**src/rtl/shifter_pkg.sv**
```systemverilog
// shifter_pkg: shared state encoding and default width for the load/rotate shifter control slice.
package shifter_pkg;
    localparam int SHIFTER_N = 8;
    typedef enum logic [1:0] {
        IDLE  = 2'd0,
        LOAD  = 2'd1,
        SHIFT = 2'd2,
        DONE  = 2'd3
    } state_t;
endpackage

```
**src/rtl/shift_counter.sv**
```systemverilog
// shift_counter: counts shift cycles; tc flags the last shift of a word (count == SHIFTS-1).
module shift_counter #(
    parameter int SHIFTS = 8
) (
    input  logic clock,
    input  logic reset,
    input  logic clr,
    input  logic en,
    output logic tc
);
    localparam int CNT_W = $clog2(SHIFTS + 1);
    logic [CNT_W-1:0] count;
    always_ff @(posedge clock or negedge reset)
        if (!reset) count <= '0;
        else if (clr) count <= '0;
        else if (en) count <= count + 1'b1;
    assign tc = count == CNT_W'(SHIFTS - 1);
endmodule

```
**src/rtl/shift_load_ctrl.sv**
```systemverilog
// shift_load_ctrl: accepts words over valid/ready, then drives one load cycle and SHIFTS shift cycles.
// Optional ROT_CHECK_EN adds shf_outp/rot_err to flag a full rotation that fails to restore the word.
module shift_load_ctrl
    import shifter_pkg::*;
#(
    parameter int N      = SHIFTER_N,
    parameter int SHIFTS = N
) (
    input  logic         clock,
    input  logic         reset,
    input  logic         in_valid,
    input  logic [N-1:0] in_data,
    output logic         in_ready,
    input  logic         stall,
    output logic [N-1:0] par_out,
    output logic         load,
    output logic         shift_ena,
    output logic         busy,
    output logic         done
`ifdef ROT_CHECK_EN
    ,
    input  logic [N-1:0] shf_outp,
    output logic         rot_err
`endif
);
    state_t state, state_nx;
    logic   accept, tc;
    assign accept = in_valid && in_ready;
    always_ff @(posedge clock or negedge reset)
        if (!reset) state <= IDLE;
        else state <= state_nx;
    always_ff @(posedge clock or negedge reset)
        if (!reset) par_out <= '0;
        else if (accept) par_out <= in_data;
    // Only shift_ena looks at an input (stall); everything else is pure state decode.
    always_comb begin
        state_nx  = state;
        in_ready  = 1'b0;
        load      = 1'b0;
        shift_ena = 1'b0;
        busy      = 1'b0;
        done      = 1'b0;
        case (state)
            IDLE: begin
                in_ready = 1'b1;
                state_nx = in_valid ? LOAD : IDLE;
            end
            LOAD: begin
                load      = 1'b1;
                shift_ena = 1'b1;
                busy      = 1'b1;
                state_nx  = SHIFT;
            end
            SHIFT: begin
                shift_ena = !stall;
                busy      = 1'b1;
                state_nx  = (tc && !stall) ? DONE : SHIFT;
            end
            DONE: begin
                done     = 1'b1;
                in_ready = 1'b1;
                state_nx = in_valid ? LOAD : IDLE;
            end
            default: state_nx = IDLE;
        endcase
    end
    // Counter parks on SHIFTS-1 at the last shift so it never wraps.
    shift_counter #(.SHIFTS(SHIFTS)) u_cnt (
        .clock (clock),
        .reset (reset),
        .clr   (state == LOAD),
        .en    (state == SHIFT && !stall && !tc),
        .tc    (tc)
    );
`ifdef ROT_CHECK_EN
    always_ff @(posedge clock or negedge reset)
        if (!reset) rot_err <= 1'b0;
        else if (state == DONE) rot_err <= (SHIFTS == N) && (shf_outp != par_out);
        else if (accept) rot_err <= 1'b0;
`endif
endmodule

```
**config.mk**
```make
export PLATFORM = ihp-sg13g2
export DESIGN_NAME = shift_load_ctrl
export DESIGN_NICKNAME = d
export VERILOG_FILES = /design/src/rtl/shifter_pkg.sv /design/src/rtl/shift_counter.sv /design/src/rtl/shift_load_ctrl.sv
export SDC_FILE = /design/constraint.sdc
export NUM_CORES = 1
export LEC_CHECK = 0
export BUFFER_PORTS_ARGS = -buffer_cell sg13g2_buf_2
export CORE_AREA = 35 35 98 101
export CTS_BUF_LIST = sg13g2_buf_16
export CTS_CLUSTER_DIAMETER = 40
export CTS_CLUSTER_SIZE = 8
export DETAILED_ROUTE_END_ITERATION = 7
export DIE_AREA = 0 0 133 136
export GPL_ROUTABILITY_DRIVEN = 0
export PLACE_DENSITY = 0.58
export SLEW_MARGIN = 20
export SYNTH_ARGS = -nofsm -noshare
export SYNTH_HDL_FRONTEND = slang
export SYNTH_SLANG_ARGS = --single-unit
```
**constraint.sdc**
```tcl
create_clock -name clock -period 0.9 [get_ports clock]
set_input_delay 0 -clock clock [delete_from_list [all_inputs] [get_ports clock]]
set_output_delay 0 -clock clock [all_outputs]
set_load 0.03 [all_outputs]
```
* Yosys cells after proc, flatten, opt, wreduce, memory -nomap -nowiden
Cells that the tools add are included.
** Operators by class
- Add/subtract/negate cells :: 1
- Eq/ne operators :: 4
- Muxes and demuxes :: 10
- Reductions and logical operators :: 10
** Operators with widths (count)
- 4-bit two-way mux :: 2
- 1-bit two-way mux :: 6
- 2-bit case mux with 3 select lines :: 1
- 4-bit by 1-bit adder with 4-bit output (second input constant) :: 1
- 2-bit == test (second input constant) :: 2
- 4-bit by 3-bit == test with 1-bit output (second input constant) :: 1
- 1-bit logical AND :: 4
- 2-bit OR reduction :: 2
- 2-bit by 1-bit == test with 1-bit output (second input constant) :: 1
- 1-bit zero test :: 2
- 2-bit zero test :: 1
- 1-bit case mux with 2 select lines :: 1
- 2-bit nonzero test :: 1
** Storage, ports and cells
- Bits in registers :: 14
- Bits of input ports :: 12
- Output and inout bits :: 13
- Logic and storage cells :: 28

* Longest topological paths before layout
Gate-level depths: netlist of the first run.
- Depth after elaboration :: 5
- Gate-level depth with buffers :: 3
- Gate-level depth less buffers :: 3

* By module
From an unflattened synthesis of the first run, not the netlist that was laid out.
** Second synthesis, totals
- Cells, all modules :: 46
- Area total of the unflattened synthesis :: 1063.2 sq um
** Modules (own cells, without submodules)
- shift_load_ctrl :: instances 1, cells an instance 29, area each 736.6 sq um, seq. area each 489.9 sq um
- shift_counter :: instances 1, cells an instance 17, area each 326.6 sq um, seq. area each 196.0 sq um

* Worst setup path before layout of the first run
OpenSTA, ideal clock, no wires.
- Kind :: reg-to-reg
- From :: register state[1]
- To :: register par_out[0]
- Arrival time :: 945 ps
- Slack :: -165 ps
- Stages on the path, launching flop included :: 4
- Buffers on the path :: 0
- Path through :: dfrbpq_1 > xnor2_1 > nand2_2 > mux2_1
** Between the ends
- Word-level cells in the longest chain between the ends :: 4
- Elaborated cells between the ends (all ways) :: 5
- Those cells by class :: 1 x eq/ne; 1 x mux; 3 x reduce/logical
** Ends and longest elaborated chain
- start, declared :: RTL line shift_load_ctrl.sv:26 : state_t state, state_nx;
- start signal, assigned :: RTL line shift_load_ctrl.sv:31 : else state <= state_nx;
- 2-bit == test / 2-bit zero test (equally long branches) :: RTL line shift_load_ctrl.sv:43 : case (state)
- 2-bit OR reduction (no line) (*)
- 1-bit two-way mux (*) :: RTL line shift_load_ctrl.sv:43
- named net in_ready :: RTL line shift_load_ctrl.sv:13 : output logic in_ready,
- 1-bit logical AND (*) :: RTL line shift_load_ctrl.sv:28 : assign accept = in_valid && in_ready;
- end signal, assigned :: RTL line shift_load_ctrl.sv:34 : else if (accept) par_out <= in_data;
- end, declared :: RTL line shift_load_ctrl.sv:15 : output logic [N-1:0] par_out,
Mark *: on every way through the listed nets, which the timed path passes. The rest lies on a longest branch.
A chain may end at the register's enable or synchronous reset.

* Final worst setup path of the first run
- From :: register state[1]
- To :: register par_out[2]
** Between the ends
- Word-level cells in the longest chain between the ends :: 4
- Elaborated cells between the ends (all ways) :: 5
- Those cells by class :: 1 x eq/ne; 1 x mux; 3 x reduce/logical
** Ends and longest elaborated chain (RTL line)
- 2-bit == test / 2-bit zero test (equally long branches) :: shift_load_ctrl.sv:43
- 2-bit OR reduction (no line) (*)
- 1-bit two-way mux (*) :: shift_load_ctrl.sv:43
- 1-bit logical AND (*) :: shift_load_ctrl.sv:28
Mark *: on every way between the ends. The rest lies on a longest branch, timed or not.

==> flow_summary.json, run 1 <==
{
  "clock.fmax_mhz": 1230,
  "vias": 447,
  "clk_latency_ps": 120,
  "yosys-mux-area-fraction_pct": 13.2,
  "yosys.area.top_type_share_pct": 62.5,
  "drt_first_pass_iters": 2,
  "yosys_warnings": 1,
  "post-cts-setup-buffers": 0,
  "route.metal4.wl_um": 0,
  "regToRegStartpoint": "state[1]$_DFF_PN0_",
  "reg2reg_slack_ps": 90,
  "hold_viol_final": 0,
  "synth_comb_area_leader": "simple AND/OR/NAND/NOR gates",
  "cts.clk_slew.worst_paths_ps": 20,
  "layoutNonFillerInstCount": 80,
  "die_area_sq_mm": 0.0181,
  "worstHoldPathType": "input port to flip-flop",
  "r2r-end": "par_out[2]$_DFFE_PN0P_",
  "drt_iter0_markers": 21,
  "fin_ws_ps": 86.4,
  "route.detailed.drc": 0,
  "ys_types": 17,
  "netlist_top_cells_count": "14 x dfrbpq_1, 8 x mux2_1, 4 x nand2b_1",
  "num_rows": 16,
  "io_buffers": 24,
  "status": "finished clean",
  "grt_pass1_wl_mm": 3.54,
  "drive_above_1_share_pct": 40.0,
  "synth.avg_cell_area_sq_um": 22.9,
  "required_ps": 900,
  "hold-worst-slack_ps": 58.8,
  "yosys-top-cells-area": "dfrbpq_1 62%, mux2_1 13%, a221oi_1 4.0%",
  "cts_made_buffers": 3,
  "crit_path_end_kind": "flip-flop",
  "routedWlPerCell_um": 30.0,
  "clockBufferDepth": 2,
  "ys_ff_latch": 14,
  "synthXorXnorAreaFrac_pct": 1.32,
  "power.density_mw_per_mm2": 2040,
  "wl_metal2_mm": 1.10,
  "synthCells": 48,
  "clock_sinks": 14,
  "fillers": 234,
  "start_util_pct": 28.9,
  "area_delta_synth_final_pct": 36.5,
  "routed_wl_mm": 2.40,
  "power_mw": 3.06,
  "dpl-instance-area_sq_mm": 0.00135,
  "timing.final.crit_share_pct": 90.4,
  "core_sq_mm": 0.00380,
  "antennaDiodeCount": 0,
  "preCtsSetupSlack_ps": 51.0,
  "synth_simple_gate_area_share_pct": 13.9,
  "overflow": 0,
  "worstMarginPinSlew_ps": 159,
  "synth_nets": 60,
  "worstSetupPathType": "flip-flop to flip-flop",
  "layout_min_cycle_time_ps": 814,
  "critPathLaunchType": "flip-flop",
  "die_y_um": 136,
  "antenna_found_initial": 0,
  "cts_tree": "built",
  "yosysMostFrequentCell": "dfrbpq_1",
  "skew_ps": 0.141,
  "htreeDepth": 1,
  "drv_fanout": 0,
  "max_slew_margin_pct": 93.7,
  "tap_cells": 0,
  "setup_viol": 0,
  "placed_cells": 76,
  "synth_compound_area_share_pct": 7.60,
  "synth_top_area_cell": "dfrbpq_1",
  "via_per_inst": 5.59,
  "drv_cap": 0,
  "wl_metal3_mm": 1.31,
  "dp_hpwl_mm": 2.05,
  "crit_path_start": "state[1]$_DFF_PN0_",
  "netlist_area_sq_mm": 0.00110,
  "post-route-util_pct": 39.4,
  "rsz0062_at_grt": "false",
  "grt_pass1_vias": 496,
  "synth_seq_area_share_pct": 62.5,
  "synth_ff_type": "dfrbpq_1",
  "drv_slew": 0,
  "nNetsFinal": 93,
  "die_w_um": 133,
  "ir_worst_vdd_v": 0.00488,
  "final_cell_area_sq_mm": 0.00150,
  "setup_tns_ps": 0,
  "leakage_nw": 155,
  "cts_hold_buf": 0,
  "cts_resized": 0,
  "grt_max_degree": 9,
  "track_usage_pct": 1.87,
  "critPathCapture": "par_out[2]$_DFFE_PN0P_",
  "ant_nets": 0,
  "cp_max_fo": 8,
  "cp.arrival_ps": 820,
  "root_buffer": "buf_16",
  "boundaryPins": 25,
  "r2r_cells": 4
}
critical path: stages (launching register included):
cell and delay (ps):
dfrbpq_2 210, xnor2_1 140, nand2_2 50, buf_4 130, mux2_1 170
registers in the layout, indices dropped and copies added (netlist names):
name / count
u_cnt.count: 4
state: 2
par_out: 8
logic make-up (layout without fill, tap and decap cells):
family,count (synthesis),count (layout)
flip-flops,14,14
buffers and inverters,3,35
multiplexers,8,8
AO/OA/AOI/OAI,7,7
XOR/XNOR,1,1
AND/OR/NAND/NOR,15,15
cell usage in the layout, fill, tap and decap left out, drive strengths merged:
cell	count
nand4	1
a221oi	3
nor2b	1
mux2	8
o21ai	1
and3	2
and4	1
inv	4
buf	31
nor2	2
a21o	1
nand3b	1
a21oi	2
nand2b	4
and2	2
nand2	1
dfrbpq	14
xnor2	1
per-layer routing:
metal	track usage, %	vias to the layer above	share of wire [%]
Metal1	-	249	-
Metal2	3.85	198	46
Metal3	3.63	0	54
Metal4	0	0	0
Metal5	0	-	0
worst min-delay path by stage:
stage,startpoint,endpoint,cells past startpoint
3_3_place_gp,in_valid,state[0]$_DFF_PN0_,3
2_1_floorplan,reset,par_out[0]$_DFFE_PN0P_,0
3_5_place_dp,in_valid,state[0]$_DFF_PN0_,3
5_1_grt,in_data[5],par_out[5]$_DFFE_PN0P_,2
6_report,in_valid,state[0]$_DFF_PN0_,3
4_1_cts,in_valid,state[0]$_DFF_PN0_,3
area by class of cell:
type / instances / area (sq um) / area share (%)
clock buffers: 3 / 136 / 9.08
clock inverters: 1 / 5.44 / 0.363
inverters: 3 / 16.3 / 1.09
multi-input cells: 31 / 396 / 26.4
flip-flops and latches: 14 / 689 / 46.0
repair buffers: 28 / 256 / 17.1
power by group:
group | switching [mW] | internal, mW
Clock | 0.164 | 0.488
Combinational | 0.578 | 0.448
Sequential | 0.133 | 1.25
Total | 0.875 | 2.19
Note: power is estimated with default switching activity, not from simulation.
==> run 2: changes to the inputs <==
Settings changed: PLACE_DENSITY 0.58 to not set, PLACE_DENSITY_LB_ADDON set to 0.3, RECOVER_POWER set to 25.
Clock period 0.9 ns to 0.88 ns, I/O delays scaled along.
==> run 2 against run 1 <==
Compared with the run above:
- non-clock buffer count is 1 higher
- setup slack hardly changed
- final area is 0.85% higher
- global-route usage is 0.066 points higher
- via count is 6.5% higher
- worst hold slack better by 6.9 ps
- first-iteration DRC count is 29% lower
- clock power is 3.4% higher
- sequential cell count stayed put
- count of clock-buffer cells in the layout stayed put
==> flow_summary.json, run 2 (same netlist as run 1, synthesis figures left out) <==
{
  "status": "finished clean",
  "tap_cells": 0,
  "placed_cells": 77,
  "drt_first_pass_iters": 4,
  "fin_ws_ps": 86.9,
  "routedWlPerCell_um": 30.6,
  "drv_slew": 0,
  "drv_cap": 0,
  "sw_frac_of_total_pct": 28.8,
  "clk_latency_ps": 120,
  "leakage_nw": 151,
  "max_slew_margin_pct": 93.0,
  "p_seq_share_pct": 45.0,
  "p_int_mw": 2.26,
  "clock.fmax_mhz": 1260,
  "clockBufferDepth": 2,
  "cts_tree": "built",
  "root_buffer": "buf_16",
  "skew_ps": 0.922,
  "ant_nets": 0,
  "preCtsSetupSlack_ps": 89.4,
  "cts_resized": 0,
  "cts.clk_slew.worst_paths_ps": 20,
  "worstSetupPathType": "flip-flop to flip-flop",
  "required_ps": 870,
  "drv_fanout": 0,
  "cts_made_buffers": 3,
  "num_rows": 16,
  "wl_metal2_mm": 1.05,
  "r2r_cells": 4,
  "start_util_pct": 28.9,
  "crit_path_end_kind": "flip-flop",
  "post-route-util_pct": 39.7,
  "htreeDepth": 1,
  "rsz0062_at_grt": "false",
  "power_switching_uw": 914,
  "regArea_sq_um": 689,
  "die_w_um": 133,
  "drive_above_1_share_pct": 37.0,
  "power.density_mw_per_mm2": 2100,
  "nNetsFinal": 94,
  "worstMarginPinSlew_ps": 176,
  "overflow": 0,
  "route.detailed.drc": 0,
  "worstHoldPathType": "input port to flip-flop",
  "hold_viol_final": 0,
  "whs_path_depth": 3,
  "layout_commonest_cell": "buf_2",
  "antenna_found_initial": 0,
  "die_area_sq_mm": 0.0181,
  "cp.arrival_ps": 780,
  "final_cell_mix": "23 x buf_2, 12 x dfrbpq_1, 8 x mux2_1, 5 x buf_1",
  "setup_viol": 0,
  "grt_max_degree": 9,
  "core_sq_mm": 0.00380,
  "die_y_um": 136,
  "routed_wl_mm": 2.48,
  "multi_input_area_sq_um": 396,
  "fillers": 245,
  "wl_metal3_mm": 1.39,
  "via_per_inst": 5.88,
  "cp_max_fo": 6,
  "reg_top3": "par_out: 8 flops, u_cnt.count: 4 flops, state: 2 flops",
  "track_usage_pct": 1.94,
  "grt_pass1_wl_mm": 3.62,
  "route.metal4.wl_um": 39,
  "power_frac_comb_pct": 33.8,
  "boundaryPins": 25,
  "antennaDiodeCount": 0,
  "io_buffers": 24,
  "layout_min_cycle_time_ps": 793,
  "largest_register": "par_out",
  "clock_sinks": 14,
  "timing.final.crit_share_pct": 90.1,
  "largest_reg_flops": 8,
  "ir_worst_vdd_v": 0.00376,
  "cts_hold_buf": 0,
  "vias": 476,
  "drt_iter0_markers": 15,
  "grt_pass1_vias": 503,
  "post-cts-setup-buffers": 0,
  "critPathLaunchType": "flip-flop",
  "area_delta_synth_final_pct": 37.7,
  "layoutNonFillerInstCount": 81,
  "dp_hpwl_mm": 2.06,
  "clockPowerShare_pct": 21.2
}
-- run 2: cell types whose count changed in the layout (fill, tap and decap cells not counted) --
cell	change
buf_1	+3
buf_2	-2
buf_4	-1
buf_8	+1
-- run 2: routing by layer --
metal	up-vias	part of all wire (%)	track usage [%]
Metal1	251	-	-
Metal2	216	42	4.03
Metal3	9	56	3.73
Metal4	0	1.6	0
Metal5	-	0	0
-- run 2: critical path: stages, from the launching register on --
cell and delay (ps):
dfrbpq_2 200, nor2_1 80, buf_1 120, and3_1 170, a221oi_1 90
-- run 2: worst paths after layout --
kind                                                  from                         end  slack, ps
worst max register to register          state[0]$_DFF_PN0_  u_cnt.count[1]$_DFFE_PN0P_         90
worst max-delay path                    state[0]$_DFF_PN0_  u_cnt.count[1]$_DFFE_PN0P_         90
max in group asynchronous                            reset          state[1]$_DFF_PN0_        510
worst min register to register  u_cnt.count[3]$_DFFE_PN0P_  u_cnt.count[3]$_DFFE_PN0P_        300
worst min-delay path                              in_valid          state[0]$_DFF_PN0_         70
min in group asynchronous                            reset      par_out[7]$_DFFE_PN0P_        120
-- run 2: area by class of cell --
cell class / instances / area share, %
Clock buffer: 3 / 9.00
Clock inverter: 1 / 0.360
Inverter: 3 / 1.08
Multi-Input combinational cell: 31 / 26.2
Sequential cell: 14 / 45.6
Timing Repair Buffer: 29 / 17.8
-- run 2: power groups by stage --
stage | combinational, mW | clock (mW) | sequential, mW
floorplan | 0.501 | 0 | 1.57
global placement | 1.09 | 0 | 1.43
detailed placement | 1.10 | 0 | 1.44
CTS | 1.10 | 0.691 | 1.44
global route | 1.16 | 0.714 | 1.46
finish | 1.07 | 0.675 | 1.43
-- run 2: per-stage QoR --
stage | TNS, ps | hold slack [ps] | power [mW] | instance area [sq um]
after detailed placement | 0 | 192 | 2.54 | 1370
after global placement | 0 | 185 | 2.53 | 1370
final | 0 | 65.7 | 3.18 | 1510
after CTS | 0 | 59.1 | 3.23 | 1510
after global routing | 0 | 62.9 | 3.34 | 1510
after floorplan | -1260 | 97.0 | 2.07 | 1100
==> run 3: changes to the inputs <==
--- a/constraint.sdc
+++ b/constraint.sdc
@@ -3,2 +3,2 @@
 set_output_delay 0 -clock clock [all_outputs]
-set_load 0.03 [all_outputs]
+set_load 0.005 [all_outputs]
==> run 3 against run 2 <==
Compared with the run above:
- utilization stayed put
- setup slack got worse by 23 ps
- highest routed layer unchanged
- sequential share of layout area down 0.24 points
- fmax fell by 2.8%
- combinational power is 25% lower
- final area did not move
- critical endpoint is now u_cnt.count[2]$_DFFE_PN0P_
- global-route usage down 0.11 points
- largest cell class unchanged
- worst hold slack worse by 1.5 ps
- clock power decreased by 2%
==> flow_summary.json, run 3 (same netlist as run 1, synthesis figures left out) <==
{
  "drv_slew": 0,
  "vias": 461,
  "gr-usage-metal2_pct": 3.52,
  "drv_cap": 0,
  "drive_above_1_share_pct": 35.8,
  "ant_nets": 0,
  "start_util_pct": 28.9,
  "clockPowerShare_pct": 23.0,
  "grt_max_degree": 9,
  "critPathLaunchType": "flip-flop",
  "sw_frac_of_total_pct": 21.5,
  "area_delta_synth_final_pct": 37.7,
  "cts.clk_slew.worst_paths_ps": 20,
  "root_buffer": "buf_16",
  "grt_pass1_vias": 488,
  "max_slew_margin_pct": 92.5,
  "worstHoldPathType": "input port to flip-flop",
  "io_buffers": 24,
  "nNetsFinal": 95,
  "final_cell_mix": "24 x buf_2, 14 x dfrbpq_1, 8 x mux2_1, 5 x buf_1, 4 x nand2b_1",
  "hp-start": "in_valid",
  "largest_reg_flops": 8,
  "die_w_um": 133,
  "placed_cells": 78,
  "routed_wl_mm": 2.50,
  "overflow": 0,
  "metal4_usage_pct": 0,
  "cts_tree": "built",
  "regToRegStartpoint": "state[1]$_DFF_PN0_",
  "worstSetupPathType": "flip-flop to flip-flop",
  "grt_busiest_layer": "Metal3",
  "antennaDiodeCount": 0,
  "track_usage_pct": 1.83,
  "setup_viol": 0,
  "clock_sinks": 14,
  "drv_fanout": 0,
  "layout_min_cycle_time_ps": 816,
  "layout_commonest_cell": "buf_2",
  "clk_latency_ps": 120,
  "route.detailed.drc": 0,
  "hold-worst-slack_ps": 64.3,
  "whs_path_depth": 3,
  "regArea_sq_um": 686,
  "antenna_found_initial": 0,
  "p_seq_share_pct": 49.0,
  "ir_worst_vdd_v": 0.00434,
  "cts_made_buffers": 3,
  "via_per_inst": 5.69,
  "hold_viol_final": 0,
  "r2r-end": "u_cnt.count[2]$_DFFE_PN0P_",
  "timing.final.crit_share_pct": 92.7,
  "required_ps": 860,
  "routedWlPerCell_um": 30.9,
  "die_y_um": 136,
  "dp_hpwl_mm": 2.19,
  "use_metal3_pct": 3.73,
  "drt_first_pass_iters": 2,
  "boundaryPins": 25,
  "skew_ps": 0.582,
  "power.density_mw_per_mm2": 1900,
  "power_frac_comb_pct": 28.1,
  "multi_input_area_sq_um": 396,
  "tap_cells": 0,
  "htreeDepth": 1,
  "num_rows": 16,
  "worstMarginPinSlew_ps": 188,
  "grt_pass1_wl_mm": 3.49,
  "drt_iter0_markers": 17,
  "p_int_mw": 2.25,
  "clockBufferDepth": 2,
  "largest_register": "par_out",
  "leakage_nw": 152,
  "layoutNonFillerInstCount": 81,
  "cp_max_fo": 7,
  "post-route-util_pct": 39.7,
  "clock.fmax_mhz": 1230,
  "power_switching_uw": 619,
  "fillers": 244,
  "whs_endpoint": "state[0]$_DFF_PN0_",
  "crit_path_end_kind": "flip-flop",
  "core_sq_mm": 0.00380,
  "status": "finished clean",
  "cts_hold_buf": 0,
  "r2r_cells": 3,
  "die_area_sq_mm": 0.0181,
  "cp.arrival_ps": 800,
  "reg2reg_slack_ps": 60,
  "rsz0062_at_grt": "true",
  "reg_top3": "par_out: 8 flops, u_cnt.count: 4 flops, state: 2 flops"
}
## run 3: changes by cell type in the layout (fill, tap and decap cells not counted), sizes merged
cell  change
inv       -1
buf       +1
## run 3: area by class of cell
type	instances	area share (%)
clock buffers	3	9.00
multi-input cells	31	26.2
inverters	3	1.08
repair buffers	30	18.4
flip-flops and latches	14	45.4
## run 3: power groups by stage
| stage | Sequential [mW] | Clock [mW] | Combinational [mW] |
|---|---|---|---|
| floorplan | 1.40 | 0 | 0.383 |
| global placement | 1.41 | 0 | 0.829 |
| detailed placement | 1.42 | 0 | 0.838 |
| CTS | 1.41 | 0.670 | 0.841 |
| global route | 1.43 | 0.682 | 0.900 |
| finish | 1.41 | 0.660 | 0.806 |
## run 3: metrics by stage
step / setup slack (ps) / cell area [sq um] / TNS (ps) / power, mW
5_1_grt: -22.8 / 1510 / -22.8 / 3.02
6_report: 63.9 / 1510 / 0 / 2.87
2_1_floorplan: 35.9 / 1100 / 0 / 1.78
3_3_place_gp: 35.9 / 1380 / 0 / 2.24
3_5_place_dp: 53.5 / 1380 / 0 / 2.26
4_1_cts: 46.0 / 1510 / 0 / 2.92
## run 3: worst max-delay path by stage
stage          depth (start not counted)  slack [ps]               start                          to
2_1_floorplan                          3          40  state[1]$_DFF_PN0_      par_out[0]$_DFFE_PN0P_
3_3_place_gp                           3          40  state[1]$_DFF_PN0_  u_cnt.count[2]$_DFFE_PN0P_
3_5_place_dp                           4          50  state[0]$_DFF_PN0_      par_out[6]$_DFFE_PN0P_
4_1_cts                                3          50  state[1]$_DFF_PN0_  u_cnt.count[2]$_DFFE_PN0P_
5_1_grt                                3         -20  state[0]$_DFF_PN0_  u_cnt.count[2]$_DFFE_PN0P_
6_report                               3          60  state[1]$_DFF_PN0_  u_cnt.count[2]$_DFFE_PN0P_
## run 3: worst max-delay path, cell delays in order (launching register included)
cell	delay, ps
dfrbpq_1	180
buf_1	140
nand4_1	170
a221oi_1	180
## run 3: routing by layer
| metal | routed length (um) | part of all wire (%) |
|---|---|---|
| Metal2 | 1090 | 44 |
| Metal3 | 1410 | 56 |
| Metal4 | 4 | 0.16 |
| Metal5 | 0 | 0 |
## run 3: repair_timing
| item | CTS | global route |
|---|---|---|
| hold endpoints to repair | 0 | 0 |
| gates resized for setup | 0 | 1 |
| setup buffers | 0 | 0 |
| setup endpoints to repair | 0 | 3 |
